[config.mk]
export PLATFORM = asap7
export DESIGN_NAME = dct_mac_unit
export DESIGN_NICKNAME = d
export VERILOG_FILES = /design/src/rtl/dct_mac_unit.sv
export SDC_FILE = /design/constraint.sdc
export NUM_CORES = 1
export LEC_CHECK = 0
export BUFFER_PORTS_ARGS = -buffer_cell BUFx2_ASAP7_75t_R
export CORE_ASPECT_RATIO = 0.8
export CORE_UTILIZATION = 45
export CORNER = BC
export CTS_BUF_LIST = BUFx8_ASAP7_75t_R
export CTS_CLUSTER_SIZE = 25
export DETAILED_ROUTE_END_ITERATION = 16
export SLEW_MARGIN = 20
export SYNTH_ARGS = -nofsm -noshare
export SYNTH_HDL_FRONTEND = slang
export SYNTH_SLANG_ARGS = --single-unit
[constraint.sdc]
# times in ps, capacitances in fF
create_clock -name clk -period 710 [get_ports clk]
set_input_delay 35.5 -clock clk [delete_from_list [all_inputs] [get_ports clk]]
set_output_delay 35.5 -clock clk [all_outputs]
set_load 2 [all_outputs]
[src/rtl/dct_mac_unit.sv]
`timescale 1ns/1ps
// Purpose : 8x8 forward-DCT multiply-accumulate; sums pixel*T[u][x]*T[v][y] over a block, emits a rounded coefficient.
// Latency : 5 clock edges from the act_mac carrying the last term (x=7,y=7) to the coef_valid pulse.
// Backpr. : none; one term accepted every cycle, bubbles allowed, clr flushes the pipeline.
//
// Ports   : clk, rst_in (async, active-high), clr (sync flush), act_mac + u/v/x/y/pixel (term input),
//           coef/coef_valid/coef_addr ({v,u}) result, seq_err (sticky term-order error).
// Config  : DCT_MAC_LEVEL_SHIFT_EN defined -> pixel operand is pixel-128; undefined -> pixel zero-extended.
module dct_mac_unit (
    input  logic               clk,
    input  logic               rst_in,
    input  logic               clr,
    input  logic               act_mac,
    input  logic [2:0]         u,
    input  logic [2:0]         v,
    input  logic [2:0]         x,
    input  logic [2:0]         y,
    input  logic [7:0]         pixel,
    output logic signed [11:0] coef,
    output logic               coef_valid,
    output logic [5:0]         coef_addr,
    output logic               seq_err
);

    // Per-term tag carried alongside the datapath.
    typedef struct packed {
        logic       first;
        logic       last;
        logic [5:0] addr;
    } tag_t;

    // Cosine basis T[k][n] = round(64*cos((2n+1)k*pi/16)) for k>0, 45 for k=0.
    // The angle index is folded into the first quadrant so only nine magnitudes are stored.
    function automatic logic signed [7:0] trom(input logic [2:0] k, input logic [2:0] n);
        logic [6:0] prod;
        logic [4:0] m;
        logic [4:0] idx;
        logic       neg;
        logic [7:0] mag;
        prod = {3'b000, n, 1'b1} * {4'b0000, k};
        m    = prod[4:0];
        if (m <= 5'd8) begin
            idx = m;
            neg = 1'b0;
        end else if (m <= 5'd16) begin
            idx = 5'd16 - m;
            neg = 1'b1;
        end else if (m <= 5'd24) begin
            idx = m - 5'd16;
            neg = 1'b1;
        end else begin
            idx = 5'd0 - m;   // 32 - m modulo 32
            neg = 1'b0;
        end
        case (idx)
            5'd0:    mag = 8'd64;
            5'd1:    mag = 8'd63;
            5'd2:    mag = 8'd59;
            5'd3:    mag = 8'd53;
            5'd4:    mag = 8'd45;
            5'd5:    mag = 8'd36;
            5'd6:    mag = 8'd24;
            5'd7:    mag = 8'd12;
            default: mag = 8'd0;
        endcase
        if (k == 3'd0) begin
            mag = 8'd45;
            neg = 1'b0;
        end
        return $signed(neg ? (8'd0 - mag) : mag);
    endfunction

    logic signed [8:0]  p_nxt;
    logic signed [7:0]  cu_nxt;
    logic signed [7:0]  cv_nxt;
    tag_t               tag_nxt;

    always_comb begin
`ifdef DCT_MAC_LEVEL_SHIFT_EN
        p_nxt = {1'b0, pixel} - 9'd128;
`else
        p_nxt = {1'b0, pixel};
`endif
        cu_nxt        = trom(u, x);
        cv_nxt        = trom(v, y);
        tag_nxt.first = (x == 3'd0) && (y == 3'd0);
        tag_nxt.last  = (x == 3'd7) && (y == 3'd7);
        tag_nxt.addr  = {v, u};
    end

    // Pipeline stages
    logic               s1_vld, s2_vld, s3_vld, s4_vld;
    logic signed [8:0]  s1_p, s2_p;
    logic signed [7:0]  s1_cu, s1_cv;
    logic signed [15:0] s2_w;
    logic signed [24:0] s3_m;
    logic signed [31:0] acc;
    tag_t               s1_tag, s2_tag, s3_tag, s4_tag;

    // Sequence checker state
    logic [5:0]         exp_idx;
    logic [5:0]         blk_uv;

    always_ff @(posedge clk or posedge rst_in) begin
        if (rst_in) begin
            s1_vld     <= 1'b0;
            s2_vld     <= 1'b0;
            s3_vld     <= 1'b0;
            s4_vld     <= 1'b0;
            s1_p       <= '0;
            s2_p       <= '0;
            s1_cu      <= '0;
            s1_cv      <= '0;
            s2_w       <= '0;
            s3_m       <= '0;
            acc        <= '0;
            s1_tag     <= '0;
            s2_tag     <= '0;
            s3_tag     <= '0;
            s4_tag     <= '0;
            coef       <= '0;
            coef_valid <= 1'b0;
            coef_addr  <= '0;
        end else if (clr) begin
            // Flush: the term presented alongside clr is dropped, and a pending output load is suppressed.
            s1_vld     <= 1'b0;
            s2_vld     <= 1'b0;
            s3_vld     <= 1'b0;
            s4_vld     <= 1'b0;
            acc        <= '0;
            coef_valid <= 1'b0;
        end else begin
            s1_vld <= act_mac;
            if (act_mac) begin
                s1_p   <= p_nxt;
                s1_cu  <= cu_nxt;
                s1_cv  <= cv_nxt;
                s1_tag <= tag_nxt;
            end

            s2_vld <= s1_vld;
            s2_w   <= 16'(s1_cu) * 16'(s1_cv);
            s2_p   <= s1_p;
            s2_tag <= s1_tag;

            s3_vld <= s2_vld;
            s3_m   <= 25'(s2_w) * 25'(s2_p);
            s3_tag <= s2_tag;

            // The first term loads instead of adding, so a new block can follow the previous last term directly.
            s4_vld <= s3_vld;
            if (s3_vld) begin
                acc    <= s3_tag.first ? 32'(s3_m) : acc + 32'(s3_m);
                s4_tag <= s3_tag;
            end

            // acc here already includes the last term; round half up then take bits [25:14].
            coef_valid <= s4_vld && s4_tag.last;
            if (s4_vld && s4_tag.last) begin
                coef      <= 12'((acc + 32'sd8192) >>> 14);
                coef_addr <= s4_tag.addr;
            end
        end
    end

    // Term-order checker: {x,y} must count 0..63 and (u,v) must stay fixed within a block.
    always_ff @(posedge clk or posedge rst_in) begin
        if (rst_in) begin
            exp_idx <= '0;
            blk_uv  <= '0;
            seq_err <= 1'b0;
        end else if (clr) begin
            exp_idx <= '0;
            seq_err <= 1'b0;
        end else if (act_mac) begin
            if (({x, y} != exp_idx) || ((exp_idx != 6'd0) && ({v, u} != blk_uv))) begin
                seq_err <= 1'b1;
            end
            if (exp_idx == 6'd0) begin
                blk_uv <= {v, u};
            end
            // Resynchronise on the observed index; after the last term this wraps to 0.
            exp_idx <= {x, y} + 6'd1;
        end
    end

endmodule
==> metrics, run 1 <==
status completed; hpwl dp 3.68 mm; initial drt markers 427; width of the die 28.7 um; Achievable Freq 1620 MHz; delay-heaviest family, CP adder cells; Antenna diodes 0; Simple-Gate Fraction of Synth Area 22.6%; fin crit period 616 ps; Async SR Flop Fraction 100%; required time of the critical path 749 ps; CTS buffer count 17; largest family of logic cells by synthesized area simple AND/OR/NAND/NOR gates; CORE AREA 562 um2; vias in the first global route 15751; Synth Flop Type DFFASRHQNx1; Layout area overhead 5.22%; clock sink count 164; Compound-Gate Fraction of Synth Area 17.9%; Synth area leader DFFASRHQNx1; post-DR wirelength/cell 2.01 um; Worst Clk Skew 4.35 ps; slowest library cell on the worst path DFFASRHQNx1; Routed WL 4.83 mm; Chip Height 23.4 um; CTS Root Cell BUFx8; # rows 78; CP max FO 14; DR pass1 iterations 4; Post-synth top cells 332 x INVx1, 185 x NOR2x1, 164 x DFFASRHQNx1; adder-cell share of the synthesized area 13.7%; Netlist cell types 44; # port buffers 43; RSZ-0062 raised after global routing no; final net count 2360; die footprint 672 um2; Max Slew Vio Count 0; Max stage delay on crit path 82 ps; fillers 2968; CTS H-Tree Depth 4; Clock Tree Buf Depth 2; MaxCap Viol Count 0; Tot GR Track Use 8.75%; fraction of layout instances using a drive strength above 1 31.8%; Synth Instances 2098; count leader, synth INVx1; clk slew on worst S/H paths 15 ps; Reg area 62.2 um2; crit path DAT 655 ps; final hold vios 0; CTS resizes 0; Skew-Pair Late Insertion Delay 52 ps; Worst-Margin Slew 215 ps; Initial Util 45.8%; RePlAce Congestion 0.572; Hold Path Class in2async; drt drc 0; setup_tns 0 ps; Avg Cell Area, Syn 0.123 um2; Yosys top cell area share 24.2%; largest net degree at the start of global routing 75; average vias per placed instance 7.14; crit end category flip-flop; CP bufs+invs 2; first-pass GRT wire length 7.87 mm; Cell Chain, Critical Path OR2x2 -> FAx1 -> FAx1 -> INVx1 -> XNOR2x2 -> XNOR2x2 -> FAx1 -> INVx1 -> FAx1 -> MAJx2 -> OA221x2 -> OR2x2 -> MAJx2 -> OA21x2 -> OA221x2 -> OA31x2 -> MAJx2 -> MAJx2 -> XOR2x2 -> OA21x2; Final Cycle Share 86.8%; # IOs 44; YS warnings 1; CTS tree done; area occupied by multi-input gates 169 um2; Via Count 17205; Worst slew margin 32.9%; share of the yosys chip area belonging to registers 24.2%; #FFs+latches synth 164; post-synthesis xor/xnor area fraction 11.6%; Finish-stage setup viols 0; crit path kind reg2reg; final antenna-violating net count 0; GRT overflow 0; top post-synthesis cells by area DFFASRHQNx1 24%, FAx1 11%, XNOR2x2 7.2%; Synth Cell Area 257 um2; startpoint types flip-flop
cells by family after synthesis:
kind of cell / after synthesis
compound gates: 418
xor+xnor: 186
fa+ha+maj: 194
buf+inv: 482
flops: 164
other cells: 1
simple gates: 653
cell type report:
class / count / area share (%)
multi-input cells: 1451 / 62.6
inverters: 334 / 5.42
flip-flops and latches: 164 / 23.0
clock buffers: 18 / 1.16
tie cells: 164 / 2.65
repair buffers: 68 / 2.14
well taps: 196 / 2.11
clock inverters: 14 / 0.991
worst paths after layout:
kind                               from        end  slack, ps  depth (start not counted)
worst max register to register  s2_p[2]   s3_m[23]         94                         20
worst min register to register   s2_vld     s3_vld         33                          1
min in group clk                   v[2]  s1_tag[5]          7                          2
worst max-delay path            s2_p[2]   s3_m[23]         94                         20
worst min-delay path             rst_in  s2_tag[0]          5                          3
max in group asynchronous        rst_in    s2_p[6]        614                          4
metrics by stage:
stage	cells	instance area (um2)	hold WS (ps)	setup slack [ps]	utilization, %
2_1_floorplan	2261	264	32.6	112	-
3_3_place_gp	2367	264	32.7	106	46.9
3_5_place_dp	2369	264	33.1	98.7	47.1
4_1_cts	2409	271	1.74	95.4	48.2
5_1_grt	2409	271	0.909	76.7	48.2
6_report	2409	271	5.25	93.9	48.2
state kept, by name (all words and copies together), names as in the netlist, 7 cells and up:
| signal | count |
|---|---|
| acc | 26 |
| coef | 12 |
| s1_cu | 7 |
| s1_cv | 7 |
| s1_p | 8 |
| s1_tag | 8 |
| s2_p | 8 |
| s2_tag | 8 |
| s2_w | 16 |
| s3_m | 25 |
| s3_tag | 8 |
| s4_tag | 7 |
worst min-delay path: cells and delay by family:
| kind | cells | cell delay, ps |
|---|---|---|
| buffers and inverters | 3 | 42 |
placed cells by master, fill, tap and decap left out, types with 6 or more instances in the layout:
cell type / synthesis / layout
XOR2x2: 69 / 69
AND2x2: 66 / 66
BUFx8: 0 / 18
OR3x1: 78 / 78
AND4x1: 13 / 13
AOI21x1: 40 / 40
AO221x1: 7 / 7
DFFASRHQNx1: 164 / 164
NOR2x1: 185 / 185
TIEHIx1: 1 / 164
OA211x2: 45 / 45
OA21x2: 133 / 133
FAx1: 136 / 136
OR4x1: 13 / 13
INVx1: 332 / 331
OR2x2: 86 / 86
AND3x1: 81 / 81
MAJx2: 58 / 58
AO32x1: 6 / 6
OAI21x1: 32 / 32
BUFx2: 139 / 50
AO21x1: 112 / 112
XNOR2x2: 115 / 115
OA22x2: 12 / 12
BUFx3: 6 / 14
NAND2x1: 119 / 119
timing repair:
item	4_1_cts	5_1_grt
hold buffers	8	0
endpoints found under the hold margin	26	0
setup buffers	0	0
setup endpoints to repair	0	0
routing by layer:
| layer | share of wire [%] | wire length (um) | track usage [%] | vias to the layer above |
|---|---|---|---|---|
| M2 | 42 | 2030 | 22.5 | 9983 |
| M1 | - | - | - | 6426 |
| M5 | 1.1 | 51 | 1.08 | 0 |
| M6 | 0 | 0 | 0 | 0 |
| M7 | 0 | 0 | 0 | - |
| M3 | 50 | 2400 | 17.4 | 747 |
| M4 | 7.2 | 347 | 1.66 | 49 |
Power of run 1 is not shown: default switching activity piles up to over one toggle a cycle in this logic, so the estimate is an artifact.
==> inputs of run 2 (changes only) <==
Settings changed: BUFFER_PORTS_ARGS -buffer_cell BUFx2_ASAP7_75t_R to unset, DONT_BUFFER_PORTS set to 1.
==> run 2 against run 1 <==
- the run now ends with negative hold slack unresolved
- largest cell class unchanged
- cell area down 0.66%
- register-to-register slack improved by 3 ps
- clock-buffer cell count shrank 1
- die area is the same
- fmax up 0.43%
- final cell count shrank 0.66%
- setup slack improved by 2.6 ps
- critical endpoint unchanged
- sequential cell count unchanged
- wire length grew 1.0%
- clock skew grew 0.091 ps
- non-clock buffer count fell by 15
==> metrics, run 2 (synthesis results as in run 1) <==
Antenna diodes 0 (unchanged); Skew-Pair Late Insertion Delay 52 ps (about the same); Chip Height 23.4 um (unchanged); Achievable Freq 1630 MHz (+0.43%); final antenna-violating net count 0 (unchanged); fin crit period 614 ps (-2.64 ps); # rows 78 (unchanged); CTS resizes 0 (unchanged); fillers 2954 (-0.47%); CORE AREA 562 um2 (unchanged); first-pass GRT wire length 7.96 mm (+1.2%); max reg flops 26 (unchanged); CTS buffer count 17 (unchanged); Via Count 17185 (-0.12%); Tot GR Track Use 8.87% (+0.12 points); DR pass1 iterations 6 (+2); setup bufs post-CTS 0 (unchanged); required time of the critical path 748 ps (about the same); RSZ-0062 raised after global routing no; Hold Path Class in2async; largest net degree at the start of global routing 92 (+23%); fin util 47.9% (-0.32 points); Reg with most FFs acc; setup_tns 0 ps (unchanged); post-DR wirelength/cell 2.04 um (+1.7%); hold slack final -0.947 ps (-6.20 ps); startpoint types flip-flop; final net count 2345 (-0.64%); dpl cells 2324 (-1.9%); violated checks negative hold slack; Layout area overhead 4.52%; MaxCap Viol Count 0 (unchanged); CTS Root Cell BUFx8; CTS tree done; vias in the first global route 15769 (+0.11%); clock sink count 164 (unchanged); width of the die 28.7 um (unchanged); Worst slew margin 4.38% (-28 points); hpwl dp 3.56 mm (-3.2%); CTS H-Tree Depth 4 (unchanged); Clock Tree Buf Depth 2 (unchanged); drt drc 0 (unchanged); die footprint 672 um2 (unchanged); # port buffers 0 (-100%); average vias per placed instance 7.18 (+0.55%); Worst-Margin Slew 306 ps (+91.2 ps); fraction of layout instances using a drive strength above 1 31.4% (-0.45 points); clk slew on worst S/H paths 16 ps (about the same); # IOs 44 (unchanged); GRT overflow 0 (unchanged); Final Cell Area 269 um2 (-0.66%); crit path kind reg2reg; commonest cells after routing, fill and taps aside 330 x INVx1, 185 x NOR2x1, 164 x DFFASRHQNx1, 164 x TIEHIx1, 136 x FAx1; CP max FO 14 (unchanged); Max Slew Vio Count 0 (unchanged); RePlAce Congestion 0.580 (+1.5%); crit end category flip-flop; status finished, violations left; Routed WL 4.88 mm (+1.0%); Initial Util 45.8% (unchanged); Final Cycle Share 86.4% (-0.37 points); initial drt markers 496 (+16%); Worst Clk Skew 4.44 ps (+0.0913 ps); commonest non-fill, non-tap cell in the layout INVx1; final hold vios 2 (+2); Post-Place Cell Area 261 um2 (-1.4%); Finish-stage setup viols 0 (unchanged); crit path DAT 652 ps (-3 ps); biggest regs acc: 26 flops, s3_m: 25 flops, s2_w: 16 flops; Finished Layout Cells 2393 (-0.66%)
==> run 2: worst paths after layout <==
kind | cells past startpoint | end | slack [ps] | from
setup / recovery | 20 | s3_m[23] | 96 | s2_p[2]
max in group asynchronous | 3 | s1_p[4] | 540 | rst_in
hold / removal | 2 | s3_tag[2] | -0.9 | rst_in
setup reg to reg | 20 | s3_m[23] | 96 | s2_p[2]
hold reg to reg | 1 | s3_vld | 30 | s2_vld
min in group clk | 2 | blk_uv[2] | 6 | u[2]
==> run 2: metrics by stage <==
step / hold WS (ps) / setup WS, ps
2_1_floorplan: 32.6 / 112
3_3_place_gp: 32.8 / 104
3_5_place_dp: 33.1 / 101
4_1_cts: 0.416 / 98.1
5_1_grt: 0.710 / 77.3
6_report: -0.947 / 96.5
==> run 2: area by class of cell <==
class                           instances  area, um2  share of cell area [%]
Multi-Input combinational cell       1451        169                    63.0
Tie cell                              164       7.17                    2.67
Clock inverter                         14       2.67                   0.992
Timing Repair Buffer                   53       4.20                    1.56
Clock buffer                           17       2.97                    1.11
Sequential cell                       164       62.2                    23.1
Tap cell                              196       5.72                    2.12
Inverter                              334       14.7                    5.46
==> run 2: metal layers <==
layer | vias to the layer above | GRT usage, % | routed length (um)
M1 | 6397 | - | -
M6 | 0 | 0 | 0
M7 | - | 0 | 0
M3 | 664 | 17.4 | 2410
M4 | 56 | 1.72 | 308
M2 | 10068 | 23.1 | 2110
M5 | 0 | 1.10 | 54
==> run 2: timing repair <==
item	in CTS	in global routing
hold endpoints to repair	64	6
hold buffers	36	2
setup endpoints to repair	0	0
==> run 2: worst max-delay path: stages (launching register included) <==
cell and delay [ps]:
DFFASRHQNx1 83, OR2x2 34, FAx1 43, FAx1 73, INVx1 26, XNOR2x2 29
XNOR2x2 21, FAx1 18, INVx1 14, FAx1 22, MAJx2 30, OA221x2 28
OR2x2 20, MAJx2 20, OA21x2 20, OA221x2 20, OA31x2 18, MAJx2 20
MAJx2 20, XOR2x2 24, OA21x2 14
Power of run 2 is left out for the same reason.
==> inputs of run 3 (changes only) <==
Settings changed: REMOVE_ABC_BUFFERS set to 1.
==> run 3 against run 2 <==
- the run now ends clean
- register-to-register slack gained 5 ps
- wire length is 1.2% lower
- via count decreased by 0.35%
- setup slack improved by 4.8 ps
- sequential share of layout area is 0.12 points lower
- critical path depth unchanged
- core utilization is 0.25 points higher
- cell area is 0.53% higher
- global-route usage barely moved
- sequential cell count unchanged
- clock skew shrank 0.20 ps
- critical path type unchanged
- critical endpoint is now s3_m[21]
==> metrics, run 3 (synthesis results as in run 1) <==
Clock Tree Buf Depth 2 (unchanged); final net count 2342 (-0.13%); Worst slew margin 6.91% (+2.5 points); CTS buffer count 17 (unchanged); Initial Util 45.8% (unchanged); r2r startpoint s2_p[5]; clock sink count 164 (unchanged); hpwl dp 3.54 mm (-0.68%); # IOs 44 (unchanged); RePlAce Congestion 0.583 (+0.43%); slowest library cell on the worst path FAx1; status completed; average vias per placed instance 7.16 (-0.27%); final worst slack 101 ps (+4.76 ps); final hold vios 0 (-2); CTS tree done; max reg flops 26 (unchanged); MaxCap Viol Count 0 (unchanged); Reg with most FFs acc; GRT overflow 0 (unchanged); DR pass1 iterations 4 (-2); fraction of layout instances using a drive strength above 1 31.3% (-0.063 points); fin crit period 609 ps (-4.76 ps); M2 layer wirelength in the final routing 2.01 mm (-5.0%); DR top layer M5; largest net degree at the start of global routing 116 (+26%); biggest regs acc: 26 flops, s3_m: 25 flops, s2_w: 16 flops; end of the critical path s3_m[21]; Tot GR Track Use 8.82% (-0.047 points); post-DR wirelength/cell 2.02 um (-1.1%); R2R setup slack 101 ps (+5 ps); Hold Path Class in2reg; CTS Root Cell BUFx8; WL M4 333 um (+8.1%); Max Slew Vio Count 0 (unchanged); required time of the critical path 748 ps (about the same); Antenna diodes 0 (unchanged); Chip Height 23.4 um (unchanged); die footprint 672 um2 (unchanged); CP bufs+invs 4 (+2); commonest non-fill, non-tap cell in the layout INVx1; setup bufs post-CTS 0 (unchanged); Detail Route M3 WL 2.42 mm (+0.54%); Layout area overhead 5.07%; Finish-stage setup viols 0 (unchanged); Routed WL 4.82 mm (-1.2%); crit path DAT 647 ps (-5 ps); first-pass GRT wire length 7.93 mm (-0.46%); FF-to-FF path depth 20 (unchanged); drt drc 0 (unchanged); width of the die 28.7 um (unchanged); DP Worst Slack 106 ps (+5.17 ps); startpoint types flip-flop; Hold-fix buffers, CTS 35 (-2.8%); Worst Clk Skew 4.24 ps (-0.199 ps); # rows 78 (unchanged); CP max FO 12 (-2); Skew-Pair Late Insertion Delay 53 ps (about the same); Max stage delay on crit path 100 ps (+17 ps); Final Cycle Share 85.7% (-0.67 points); Via Count 17125 (-0.35%); CORE AREA 562 um2 (unchanged); hold slack final 5.26 ps (+6.21 ps); crit path kind reg2reg; crit end category flip-flop; CTS resizes 0 (unchanged); Achievable Freq 1640 MHz (+0.78%); Cell Chain, Critical Path BUFx3 -> NOR2x1 -> FAx1 -> INVx1 -> FAx1 -> INVx1 -> FAx1 -> INVx1 -> FAx1 -> OR2x2 -> AND3x1 -> AO32x1 -> OR3x1 -> AO21x1 -> MAJx2 -> MAJx2 -> AOI21x1 -> AO21x1 -> XNOR2x2 -> OA21x2; most frequent CP cell FAx1; initial drt markers 434 (-13%); fin util 48.1% (+0.25 points); RSZ-0062 raised after global routing no; worst flop-to-flop path endpoint s3_m[21]; Critical Path Stages 20 (unchanged); delay-heaviest family, CP adder cells; CP startpoint s2_p[5]; CTS H-Tree Depth 4 (unchanged); Worst-Margin Slew 298 ps (-8.11 ps); vias in the first global route 15683 (-0.55%); commonest cells after routing, fill and taps aside 330 x INVx1, 185 x NOR2x1, 164 x DFFASRHQNx1, 164 x TIEHIx1, 136 x FAx1; # port buffers 0 (unchanged); final antenna-violating net count 0 (unchanged); clk slew on worst S/H paths 16 ps (about the same); setup_tns 0 ps (unchanged)
==> run 3: cell count changes in the layout (fill, tap and decap cells not counted), sizes merged <==
| cell | previous run | this run |
|---|---|---|
| INV | 342 | 336 |
| BUF | 70 | 68 |
| CKINVDC | 6 | 12 |
==> run 3: final cells by class <==
class / count / area, um2
multi-input cells: 1451 / 169
flip-flops and latches: 164 / 62.2
clock buffers: 18 / 3.15
fillers: 2962 / 291
clock inverters: 14 / 4.18
well taps: 196 / 5.72
repair buffers: 50 / 3.92
tie cells: 164 / 7.17
inverters: 334 / 14.7
==> run 3: per-stage QoR <==
stage          area, um2  std cells
2_1_floorplan        253       2113
3_3_place_gp         261       2324
3_5_place_dp         261       2324
4_1_cts              270       2391
5_1_grt              270       2391
6_report             270       2391
==> run 3: worst min-delay path by stage <==
stage                     slack [ps]  cells past startpoint   endpoint  startpoint
final                              5                      3  s1_tag[6]        x[2]
after global placement            33                      1     s3_vld      s2_vld
after detailed placement          33                      1     s2_vld      s1_vld
after global routing               2                      3  s1_tag[6]        x[2]
after floorplan                   30                      1    acc[10]         clr
after CTS                        0.5                      3  s1_tag[6]        x[2]
==> run 3: worst min-delay path, cell delays in order <==
cell	delay [ps]
BUFx2	12
AND3x1	10
AO21x1	12
==> run 3: routing by layer <==
layer	global-route usage, %	vias up
M2	22.1	9951
M7	0	-
M6	0	0
M5	1.33	0
M3	17.8	735
M4	1.82	52
M1	-	6387
Power of run 3 is left out for the same reason.
